<file path="src/rtl/video_pkg.sv">
// Shared VRAM widths, request-source tags and arbiter FSM states.
package video_pkg;

    localparam int VRAM_AW = 16;
    localparam int VRAM_DW = 8;

    typedef enum logic [1:0] {
        SRC_NONE = 2'd0,
        SRC_TILE = 2'd1,
        SRC_PAL  = 2'd2,
        SRC_CPU  = 2'd3
    } src_e;

    typedef enum logic {
        ST_NORMAL    = 1'b0,
        ST_CPU_FORCE = 1'b1
    } vram_state_e;

endpackage

</file>
<file path="src/rtl/vram_lat_pipe.sv">
// Source-tag delay line matching the external RAM read latency.
module vram_lat_pipe
    import video_pkg::*;
#(
    parameter int DEPTH = 1
) (
    input  logic clk,
    input  logic rst,
    input  src_e tag_i,
    output src_e tag_o
);

    src_e stage_q [DEPTH];

    always_ff @(posedge clk or negedge rst) begin
        if (!rst) begin
            for (int i = 0; i < DEPTH; i++) begin
                stage_q[i] <= SRC_NONE;
            end
        end else begin
            stage_q[0] <= tag_i;
            for (int i = 1; i < DEPTH; i++) begin
                stage_q[i] <= stage_q[i-1];
            end
        end
    end

    assign tag_o = stage_q[DEPTH-1];

endmodule

</file>
<file path="src/rtl/vram_responder.sv">
// Single-port VRAM arbiter: palette > tile > CPU, with returned read data tagged by source.
// Define VRAM_CPU_PORT_EN to compile in the CPU write path and starvation forcing.
module vram_responder
    import video_pkg::*;
#(
    parameter int MEM_LAT        = 1,
    parameter int CPU_STARVE_MAX = 8
) (
    input  logic               clk,
    input  logic               rst,
    input  logic               tile_req,
    input  logic [VRAM_AW-1:0] tile_RAM_addr,
    output logic               tile_ack,
    output logic [7:0]         tile_ROM_addr,
    output logic               tile_valid,
    input  logic               pal_req,
    input  logic [VRAM_AW-1:0] palette_RAM_addr,
    output logic               pal_ack,
    output logic [5:0]         palette_ROM_addr,
    output logic               pal_valid,
    input  logic               cpu_we,
    input  logic [VRAM_AW-1:0] cpu_addr,
    input  logic [VRAM_DW-1:0] cpu_wdata,
    output logic               cpu_ack,
    output logic [VRAM_AW-1:0] mem_addr,
    output logic               mem_we,
    output logic [VRAM_DW-1:0] mem_wdata,
    input  logic [VRAM_DW-1:0] mem_rdata,
    output vram_state_e        dbg_state
);

    // Handshake: a requester holds req/addr until it samples ack high; ack is
    // combinational and coincides with the cycle mem_addr carries its address.
    logic               gnt_tile;
    logic               gnt_pal;
    logic               gnt_cpu;
    logic               cpu_we_en;
    logic               force_cpu;
    src_e               issue_src;
    src_e               ret_src;
    logic [VRAM_AW-1:0] addr_q, addr_d;
    logic [VRAM_DW-1:0] wdata_q, wdata_d;
    logic [7:0]         tile_data_q;
    logic [5:0]         pal_data_q;

`ifdef VRAM_CPU_PORT_EN
    localparam int CW = $clog2(CPU_STARVE_MAX + 1);

    vram_state_e   state_q, state_d;
    logic [CW-1:0] starve_q, starve_d;

    assign cpu_we_en = cpu_we;
    assign force_cpu = (state_q == ST_CPU_FORCE);
    assign dbg_state = state_q;

    // A withdrawn CPU request also restarts the wait count.
    always_comb begin
        starve_d = starve_q;
        state_d  = ST_NORMAL;
        if (!cpu_we || gnt_cpu) begin
            starve_d = '0;
        end else if (starve_q != CW'(CPU_STARVE_MAX)) begin
            starve_d = starve_q + CW'(1);
        end
        if ((state_q == ST_NORMAL) && (starve_d == CW'(CPU_STARVE_MAX))) begin
            state_d = ST_CPU_FORCE;
        end
    end

    always_ff @(posedge clk or negedge rst) begin
        if (!rst) begin
            state_q  <= ST_NORMAL;
            starve_q <= '0;
        end else begin
            state_q  <= state_d;
            starve_q <= starve_d;
        end
    end
`else
    localparam int unused_starve_max = CPU_STARVE_MAX;
    logic unused_cpu_we;

    assign unused_cpu_we = cpu_we;
    assign cpu_we_en     = 1'b0;
    assign force_cpu     = 1'b0;
    assign dbg_state     = ST_NORMAL;
`endif

    always_comb begin
        gnt_tile = 1'b0;
        gnt_pal  = 1'b0;
        gnt_cpu  = 1'b0;
        if (rst) begin
            if (force_cpu && cpu_we_en) begin
                gnt_cpu = 1'b1;
            end else if (pal_req) begin
                gnt_pal = 1'b1;
            end else if (tile_req) begin
                gnt_tile = 1'b1;
            end else if (cpu_we_en) begin
                gnt_cpu = 1'b1;
            end
        end
    end

    // Bus address/data hold their last value on idle cycles.
    always_comb begin
        issue_src = SRC_NONE;
        addr_d    = addr_q;
        wdata_d   = wdata_q;
        if (gnt_pal) begin
            issue_src = SRC_PAL;
            addr_d    = palette_RAM_addr;
        end else if (gnt_tile) begin
            issue_src = SRC_TILE;
            addr_d    = tile_RAM_addr;
        end else if (gnt_cpu) begin
            issue_src = SRC_CPU;
            addr_d    = cpu_addr;
            wdata_d   = cpu_wdata;
        end
    end

    vram_lat_pipe #(
        .DEPTH(MEM_LAT)
    ) u_lat_pipe (
        .clk  (clk),
        .rst  (rst),
        .tag_i(issue_src),
        .tag_o(ret_src)
    );

    assign tile_ack  = gnt_tile;
    assign pal_ack   = gnt_pal;
    assign cpu_ack   = gnt_cpu;
    assign mem_we    = gnt_cpu;
    assign mem_addr  = addr_d;
    assign mem_wdata = wdata_d;

    assign tile_valid       = (ret_src == SRC_TILE);
    assign pal_valid        = (ret_src == SRC_PAL);
    assign tile_ROM_addr    = tile_valid ? mem_rdata : tile_data_q;
    assign palette_ROM_addr = pal_valid ? mem_rdata[5:0] : pal_data_q;

    always_ff @(posedge clk or negedge rst) begin
        if (!rst) begin
            addr_q      <= '0;
            wdata_q     <= '0;
            tile_data_q <= '0;
            pal_data_q  <= '0;
        end else begin
            addr_q      <= addr_d;
            wdata_q     <= wdata_d;
            tile_data_q <= tile_ROM_addr;
            pal_data_q  <= palette_ROM_addr;
        end
    end

endmodule

</file>
<file path="config.mk">
export PLATFORM = ihp-sg13g2
export DESIGN_NAME = vram_responder
export DESIGN_NICKNAME = d
export VERILOG_FILES = /design/src/rtl/video_pkg.sv /design/src/rtl/vram_lat_pipe.sv /design/src/rtl/vram_responder.sv
export SDC_FILE = /design/constraint.sdc
export NUM_CORES = 1
export LEC_CHECK = 0
export ABC_AREA = 1
export CAP_MARGIN = 15
export CORE_MARGIN = 22
export CORE_UTILIZATION = 40
export CTS_CLUSTER_SIZE = 7
export DETAILED_ROUTE_END_ITERATION = 7
export DONT_BUFFER_PORTS = 1
export PLACE_DENSITY = 0.56
export SLEW_MARGIN = 5
export SYNTH_ARGS = -nofsm -noshare
export SYNTH_HDL_FRONTEND = slang
export SYNTH_HIERARCHICAL = 1
export SYNTH_SLANG_ARGS = --single-unit
</file>
<file path="constraint.sdc">
create_clock -name clk -period 1.71 [get_ports clk]
set_input_delay 0.0855 -clock clk [delete_from_list [all_inputs] [get_ports clk]]
set_output_delay 0.0855 -clock clk [all_outputs]
set_load 0.05 [all_outputs]
</file>
==> flow_metrics.env, run 1 <==
export IMPL_status="finished clean"
export IMPL_ys_ff_latch=32
export IMPL_wl_per_cell_um=28.8
export IMPL_cts_made_buffers=9
export IMPL_htreeDepth=3
export IMPL_r2r_start="u_lat_pipe/tag_o[0]$_DFF_PN0_"
export IMPL_relSlewSlack=0.857
export IMPL_syn_to_final_growth_pct=8.31
export IMPL_cap_violations=0
export IMPL_avgSynthCellArea_um2=15.3
export IMPL_power_density_nw_per_um2=582
export IMPL_hold_path_class="input port to flop"
export IMPL_core_area_um2=7220
export IMPL_num_vias=1282
export IMPL_synth_top_area_cell="dfrbpq_1"
export IMPL_max_slew_worst_pin_slew_ps=358
export IMPL_synth_area_um2=3060
export IMPL_drtPass1Iterations=4
export IMPL_grt_max_degree=35
export IMPL_crit_start="u_lat_pipe/tag_o[1]$_DFF_PN0_"
export IMPL_num_io_pins=114
export IMPL_setup_violations=0
export IMPL_port_buffers=0
export IMPL_design_power_total_w=0.00193
export IMPL_grt_setup_unrepaired="false"
export IMPL_die_area_um2=17300
export IMPL_drive_gt1_frac=0.0975
export IMPL_root_buffer="buf_4"
export IMPL_die_w_um=131
export IMPL_die_h_um=131
export IMPL_finClkSkew_ps=3.25
export IMPL_syn_inst=200
export IMPL_yosysUniqueCellTypes=16
export IMPL_antenna_found_initial=0
export IMPL_r2r_end="pal_data_q[2]$_DFF_PN0_"
export IMPL_drv_slew=0
export IMPL_cts_sinks=32
export IMPL_cp_end_kind="output port"
export IMPL_viasPerCell=5.43
export IMPL_crit_path_end="tile_ROM_addr[1]"
export IMPL_rows=22
export IMPL_design_area_um2=3310
export IMPL_reg2reg_slack_ps=700
export IMPL_totalWireLength_um=6790
export IMPL_nets=307
export IMPL_vdd_ir_drop_max_mv=1.65
export IMPL_period_minus_slack_ps=1190
export IMPL_cts_tree="built"
export IMPL_netlist_top_cells_area="dfrbpq_1 51%, nand3_1 9.8%, nand2_1 7.4%"
export IMPL_worst_setup_path_start_kind="flop"
export IMPL_power_leakage_nw=259
export IMPL_clkTransAtPathRegs_ps=40
export IMPL_grt_pass1_vias=1417
export IMPL_start_util=0.423
export IMPL_whs_ps=17.0
export IMPL_yosysWarnings=4
export IMPL_crit_required_ps=1620
export IMPL_overflow=0
export IMPL_drt_iter0_drc=79
export IMPL_place_detailed_hpwl_um=5460
export IMPL_ctsResizeCount=0
export IMPL_grt_first_pass_wirelength_um=9990
export IMPL_drv_fanout=0
export IMPL_worst_setup_path_type="flop to output port"
export IMPL_r2r_cells=5
export IMPL_diodes=0
export IMPL_ys_seq_area_frac=0.513
export IMPL_fin_setup_tns_ps=0
export IMPL_yosysTopAreaCellShare=0.513
export IMPL_post_route_period_util=0.698
export IMPL_fmax_ghz=0.838
export IMPL_clockBufferDepth=2
export IMPL_finalHoldViolations=0
export IMPL_ant_nets=0
export IMPL_placed_area_um2=3110
export IMPL_crit_path_max_fanout=7
export IMPL_cp_data_arrival_time_ps=1110
export IMPL_place_gp_congestion=0.601
export IMPL_grt_total_usage=0.0546
export IMPL_drc=0
export IMPL_clock_latency_ps=220
export IMPL_nWellTaps=0
export IMPL_fin_util=0.458
-- state kept, by name, summed over array words and instances, names as in the netlist --
register and flops:
addr_q 16, tile_data_q 8, pal_data_q 6, u_lat_pipe/tag_o 2
-- cells in the final DEF (no fill, tap or decap) --
master / Yosys / routed
o21ai_1: 14 / 14
nor3_1: 6 / 6
nand3_1: 33 / 33
nand2_1: 31 / 31
nand2b_1: 1 / 1
inv_1: 29 / 29
buf_2: 7 / 1
dlygate4sd3_1: 0 / 2
buf_4: 2 / 9
nand2_2: 2 / 2
nor2b_1: 16 / 16
dfrbpq_1: 32 / 32
tielo: 1 / 11
buf_1: 11 / 38
inv_4: 1 / 1
nor3_2: 10 / 10
-- worst max-delay path, stage by stage, from the launching register on --
cell and delay, ps:
dfrbpq_1 180, nand2b_1 140, buf_1 160, o21ai_1 160, buf_1 250
-- worst min-delay path by stage --
stage	start	depth (start not counted)	endpoint	slack, ps
floorplan	rst	0	addr_q[0]$_DFF_PN0_	180
global placement	rst	0	addr_q[4]$_DFF_PN0_	200
detailed placement	rst	0	addr_q[7]$_DFF_PN0_	200
CTS	mem_rdata[6]	2	tile_data_q[6]$_DFF_PN0_	8
global route	mem_rdata[6]	2	tile_data_q[6]$_DFF_PN0_	10
finish	mem_rdata[6]	2	tile_data_q[6]$_DFF_PN0_	20
-- cells in the mapped netlist (all sizes together) --
cell type  instances
nand2             33
nand3             33
dfrbpq            32
inv               30
buf               24
nor2b             16
nor3              16
o21ai             14
nand2b             1
tielo              1
-- where the power goes --
part	total [W]	switching (W)	internal, W
clock	0.000358	0.000166	0.000192
sequential	0.00116	0.0000190	0.00114
combinational	0.000407	0.000327	0.0000798
total	0.00193	0.000513	0.00141
-- layout make-up --
type / instances / area, um^2
Tie cell: 11 / 79.8
Multi-Input combinational cell: 113 / 1050
Fill cell: 441 / 3920
Sequential cell: 32 / 1570
Timing Repair Buffer: 41 / 318
Inverter: 30 / 169
Clock buffer: 9 / 131
-- cell families (layout without fill, tap and decap cells) --
kind of cell | Yosys count | after routing | synth area share
buffers and inverters | 54 | 80 | 0.143
flip-flops | 32 | 32 | 0.513
AND/OR/NAND/NOR | 99 | 99 | 0.300
AO/OA/AOI/OAI | 14 | 14 | 0.0416
other | 1 | 11 | 0.00238
-- repair_timing --
| item | in CTS | in global routing |
|---|---|---|
| hold buffers | 2 | 0 |
| hold endpoints to repair | 33 | 0 |
| setup buffers | 0 | 0 |
-- through the flow --
stage / setup slack [ps] / std cells
floorplan: 589 / 210
finish: 517 / 236
global route: 407 / 236
CTS: 513 / 231
detailed placement: 686 / 220
global placement: 708 / 220
-- metal layers --
metal / part of all wire / GRT usage / routed length, um
Metal2: 0.50 / 0.129 / 3410
Metal3: 0.49 / 0.0934 / 3340
Metal4: 0.0062 / 0 / 42
Metal5: 0 / 0 / 0
No activity file was read; power rests on OpenSTA's default activity.
==> inputs of run 2 (changes only) <==
- ABC_AREA: 1 -> 0
- clock period: 1.71 -> 1.1 ns (I/O delays scaled with it)
==> flow_metrics.env, run 2 <==
export IMPL_status="finished with violations"
export IMPL_violations="fanout limit"
export IMPL_drt_iter0_drc=50
export IMPL_crit_required_ps=1040
export IMPL_reg2reg_slack_ps=160
export IMPL_yosysWarnings=4
export IMPL_ant_nets=0
export IMPL_drv_fanout=1
export IMPL_place_detailed_hpwl_um=5030
export IMPL_power_leakage_nw=210
export IMPL_fin_setup_tns_ps=0
export IMPL_fmax_ghz=1.00
export IMPL_drtPass1Iterations=4
export IMPL_avgSynthCellArea_um2=19.6
export IMPL_top_regs="addr_q x16, tile_data_q x8, pal_data_q x6"
export IMPL_top_register="addr_q"
export IMPL_period_minus_slack_ps=999
export IMPL_antenna_found_initial=0
export IMPL_r2r_end="addr_q[14]$_DFF_PN0_"
export IMPL_clockBufferDepth=2
export IMPL_fillCellCount=349
export IMPL_ys_ff_latch=32
export IMPL_htreeDepth=3
export IMPL_place_gp_congestion=0.585
export IMPL_r2r_cells=3
export IMPL_final_cell_mix="33 x dlygate4sd3_1, 32 x nand3_1, 32 x dfrbpq_1"
export IMPL_overflow=0
export IMPL_yosysUniqueCellTypes=16
export IMPL_cts_made_buffers=9
export IMPL_design_area_um2=3630
export IMPL_yosysTopAreaCellShare=0.569
export IMPL_syn_inst=141
export IMPL_drv_slew=0
export IMPL_root_buffer="buf_4"
export IMPL_cts_sinks=32
export IMPL_totalWireLength_um=6940
export IMPL_wl_per_cell_um=32.6
export IMPL_ys_seq_area_frac=0.569
export IMPL_post_route_period_util=0.909
export IMPL_worst_slack_ps=101
export IMPL_start_util=0.421
export IMPL_nWellTaps=0
export IMPL_finalHoldViolations=0
export IMPL_clock_latency_ps=210
export IMPL_cts_tree="built"
export IMPL_mostFrequentLayoutCell="dlygate4sd3_1"
export IMPL_setup_violations=0
export IMPL_cp_end_kind="output port"
export IMPL_vdd_ir_drop_max_mv=4.67
export IMPL_worst_setup_path_start_kind="flop"
export IMPL_die_area_um2=16100
export IMPL_die_h_um=127
export IMPL_port_buffers=0
export IMPL_grt_first_pass_wirelength_um=9850
export IMPL_viasPerCell=5.85
export IMPL_crit_start="u_lat_pipe/tag_o[1]$_DFF_PN0_"
export IMPL_cap_violations=0
export IMPL_max_slew_worst_pin_slew_ps=240
export IMPL_largest_reg_flops=16
export IMPL_num_vias=1245
export IMPL_dp_cells=169
export IMPL_synth_area_um2=2760
export IMPL_hold_path_class="input port to flop"
export IMPL_yosys_top_cells_count="32 x dfrbpq_1, 32 x nand3_1, 18 x nand2b_1"
export IMPL_diodes=0
export IMPL_place_ws_ps=229
export IMPL_worst_setup_path_type="flop to output port"
export IMPL_clkTransAtPathRegs_ps=40
export IMPL_placed_area_um2=2900
export IMPL_grt_pass1_vias=1367
export IMPL_core_area_um2=6550
export IMPL_crit_path_end="tile_ROM_addr[4]"
export IMPL_relSlewSlack=0.904
export IMPL_drive_gt1_frac=0.131
export IMPL_finClkSkew_ps=2.36
export IMPL_syn_to_final_growth_pct=31.7
export IMPL_crit_path_max_fanout=8
export IMPL_grt_max_degree=67
export IMPL_die_w_um=127
export IMPL_final_cells=213
export IMPL_cp_data_arrival_time_ps=940
export IMPL_power_density_nw_per_um2=879
export IMPL_synth_top_area_cell="dfrbpq_1"
export IMPL_netlist_top_cells_area="dfrbpq_1 57%, nand3_1 11%, mux2_1 9.2%"
export IMPL_nets=284
export IMPL_drc=0
export IMPL_grt_setup_unrepaired="false"
export IMPL_num_io_pins=114
export IMPL_grt_total_usage=0.0587
export IMPL_rows=21
export IMPL_synthFlopType="dfrbpq_1"
export IMPL_r2r_start="addr_q[14]$_DFF_PN0_"
## run 2: cell count changes in the layout (fill, tap and decap cells not counted), sizes merged, moves of 16 or more
cell         delta
inv            -28
nand2b         +17
dlygate4sd3    +31
nand2          -32
a22oi          +16
nor3           -16
## run 2: worst min-delay path by stage
stage | endpoint | start | cells after the start
after floorplan | addr_q[0]$_DFF_PN0_ | rst | 0
after detailed placement | u_lat_pipe/tag_o[0]$_DFF_PN0_ | pal_req | 1
after global placement | u_lat_pipe/tag_o[0]$_DFF_PN0_ | pal_req | 1
after global routing | pal_data_q[1]$_DFF_PN0_ | mem_rdata[1] | 1
final | addr_q[3]$_DFF_PN0_ | tile_RAM_addr[3] | 2
after CTS | addr_q[15]$_DFF_PN0_ | rst | 0
## run 2: logic make-up after synthesis
group                  after synthesis  synth area share
and+or+nand+nor                     55             0.182
buffers and inverters               23            0.0921
AOI/OAI and AO/OA                   16            0.0630
DFF                                 32             0.569
other                                1           0.00263
muxes                               14            0.0921
## run 2: cell type report
cell class                 count  area [um^2]  area share
clock buffer                   9          131      0.0360
tie                           11         79.8      0.0220
sequential                    32         1570       0.432
multi-input combinational     85          929       0.256
timing repair buffer          74          914       0.252
inverter                       2         10.9     0.00300
## run 2: power by group
group / switching (W) / total (W) / internal (W)
Combinational: 0.000528 / 0.000804 / 0.000276
Sequential: 0.0000437 / 0.00183 / 0.00179
Clock: 0.000260 / 0.000558 / 0.000298
Total: 0.000831 / 0.00319 / 0.00236
## run 2: worst max-delay path, cell delays in order (launching register included)
cell and delay (ps):
dfrbpq_1 180, nand2b_1 90, buf_4 130, mux2_1 180
buf_2 150
## run 2: layer usage
metal / wire length, um / share of wire / GRT usage
Metal4: 60 / 0.0086 / 0.000295
Metal3: 3090 / 0.45 / 0.0949
Metal2: 3790 / 0.55 / 0.146
Metal5: 0 / 0 / 0
## run 2: what timing repair did
action	4_1_cts	5_1_grt
gates resized for setup	0	1
hold endpoints to repair	61	33
hold buffers	32	2
endpoints found under the setup margin	6	1
setup buffers	1	0
## run 2: through the flow
stage	hold slack [ps]	total power, W	util
5_1_grt	1.49	0.00330	0.554
3_5_place_dp	137	0.00252	0.442
2_1_floorplan	152	0.00238	-
3_3_place_gp	139	0.00251	0.442
6_report	7.47	0.00319	0.554
4_1_cts	-52.3	0.00319	0.544
==> inputs of run 3 (changes only) <==
- GPL_TIMING_DRIVEN: default -> 0
- REMOVE_ABC_BUFFERS: default -> 1
==> flow_metrics.env, run 3 (same netlist as run 2, synthesis figures left out) <==
export IMPL_vdd_ir_drop_max_mv=3.97
export IMPL_cp_slowest_cell="mux2_2"
export IMPL_multiInputGateArea_um2=954
export IMPL_cp_end_kind="output port"
export IMPL_start_util=0.421
export IMPL_seqCellArea_um2=1570
export IMPL_num_io_pins=114
export IMPL_totalWireLength_um=5960
export IMPL_wl_per_cell_um=40.5
export IMPL_crit_path_max_fanout=7
export IMPL_nets=218
export IMPL_crit_buf_inv=0
export IMPL_design_area_um2=2840
export IMPL_cap_violations=0
export IMPL_drc=0
export IMPL_cts_made_buffers=9
export IMPL_design_power_total_w=0.00300
export IMPL_worst_slack_ps=111
export IMPL_path_cells="nand2b_1 > mux2_2"
export IMPL_clkTransAtPathRegs_ps=40
export IMPL_htreeDepth=3
export IMPL_worst_setup_path_type="flop to output port"
export IMPL_crit_family="multiplexers"
export IMPL_antenna_found_initial=0
export IMPL_place_ws_ps=-234
export IMPL_port_buffers=0
export IMPL_slowest_delay_ps=300
export IMPL_grt_pass1_vias=1084
export IMPL_fillCellCount=379
export IMPL_period_minus_slack_ps=989
export IMPL_drt_iter0_drc=42
export IMPL_cts_tree="built"
export IMPL_die_w_um=127
export IMPL_fmax_ghz=1.01
export IMPL_post_cts_setup_buffers=0
export IMPL_drive_gt1_frac=0.190
export IMPL_viasPerCell=6.84
export IMPL_status="finished with violations"
export IMPL_largest_reg_flops=16
export IMPL_grt_total_usage=0.0510
export IMPL_max_slew_worst_pin_slew_ps=525
export IMPL_place_gp_congestion=0.610
export IMPL_overflow=0
export IMPL_setup_violations=0
export IMPL_worst_setup_path_start_kind="flop"
export IMPL_syn_to_final_growth_pct=3.09
export IMPL_top_register="addr_q"
export IMPL_nWellTaps=0
export IMPL_post_route_period_util=0.899
export IMPL_rows=21
export IMPL_num_vias=1005
export IMPL_finClkSkew_ps=2.68
export IMPL_core_area_um2=6550
export IMPL_power_density_nw_per_um2=1050
export IMPL_drtPass1Iterations=4
export IMPL_ant_nets=0
export IMPL_drv_slew=0
export IMPL_clockBufferDepth=2
export IMPL_root_buffer="buf_4"
export IMPL_crit_required_ps=1040
export IMPL_diodes=0
export IMPL_drv_fanout=1
export IMPL_whs_ps=38.4
export IMPL_clock_latency_ps=220
export IMPL_grt_first_pass_wirelength_um=8290
export IMPL_fin_util=0.434
export IMPL_cp_data_arrival_time_ps=930
export IMPL_power_leakage_nw=249
export IMPL_cts_sinks=32
export IMPL_relSlewSlack=0.791
export IMPL_top_regs="addr_q x16, tile_data_q x8, pal_data_q x6"
export IMPL_grt_setup_unrepaired="false"
export IMPL_placed_area_um2=2640
export IMPL_hold_path_class="input port to asynchronous set/reset pin"
export IMPL_finalHoldViolations=0
export IMPL_die_h_um=127
export IMPL_final_cell_mix="32 x nand3_1, 32 x dfrbpq_1, 18 x nand2b_1"
export IMPL_violations="fanout limit"
export IMPL_place_detailed_hpwl_um=4740
export IMPL_die_area_um2=16100
export IMPL_grt_max_degree=67
## run 3: cell types whose count changed in the layout (fill, tap and decap cells not counted), sizes merged
cell / previous run / this run
dlygate4sd3: 33 / 0
buf: 50 / 17
## run 3: through the flow
step,instances,TNS [ps]
after floorplan,130,-582
after global placement,130,-4010
after detailed placement,137,-2200
after CTS,146,0
after global routing,147,0
final,147,0
## run 3: worst paths after layout
kind | startpoint | endpoint | slack, ps | cells past startpoint
worst max-delay path | u_lat_pipe/tag_o[0]$_DFF_PN0_ | palette_ROM_addr[2] | 110 | 2
worst min-delay path | rst | addr_q[5]$_DFF_PN0_ | 40 | 1
worst max register to register | addr_q[1]$_DFF_PN0_ | addr_q[1]$_DFF_PN0_ | 120 | 2
worst min register to register | pal_data_q[1]$_DFF_PN0_ | pal_data_q[1]$_DFF_PN0_ | 440 | 1
max in group asynchronous | rst | pal_data_q[1]$_DFF_PN0_ | 1030 | 1
min in group clk | pal_req | u_lat_pipe/tag_o[0]$_DFF_PN0_ | 80 | 1
## run 3: area by class of cell
type,instances,area share
tie,11,0.0281
sequential,32,0.551
multi-input combinational,85,0.336
inverter,2,0.00383
clock buffer,9,0.0459
timing repair buffer,8,0.0351
## run 3: power breakdown
part / switching (W) / internal (W) / total [W]
clock network: 0.000251 / 0.000298 / 0.000549
registers: 0.0000428 / 0.00179 / 0.00183
logic: 0.000486 / 0.000132 / 0.000618
total: 0.000780 / 0.00222 / 0.00300
## run 3: per-layer routing
layer   vias to the layer above  part of all wire  wire [um]  track usage
Metal4                        2            0.0082         49            0
Metal5                        -            0.0010          6            0
Metal3                       17              0.54       3210       0.0936
Metal1                      515                 -          -            -
Metal2                      471              0.45       2700        0.113
## run 3: worst reg2reg max path, stage by stage, from the launching register on
cell and delay [ps]:
dfrbpq_1 180, a22oi_1 100, nand3_1 430
## run 3: repair_timing
action                                  in CTS  in global routing
cloned                                       0                  0
endpoints found under the setup margin      10                 14
hold endpoints to repair                    32                 32
gates resized for setup                      9                  7
pin swaps                                    1                  0
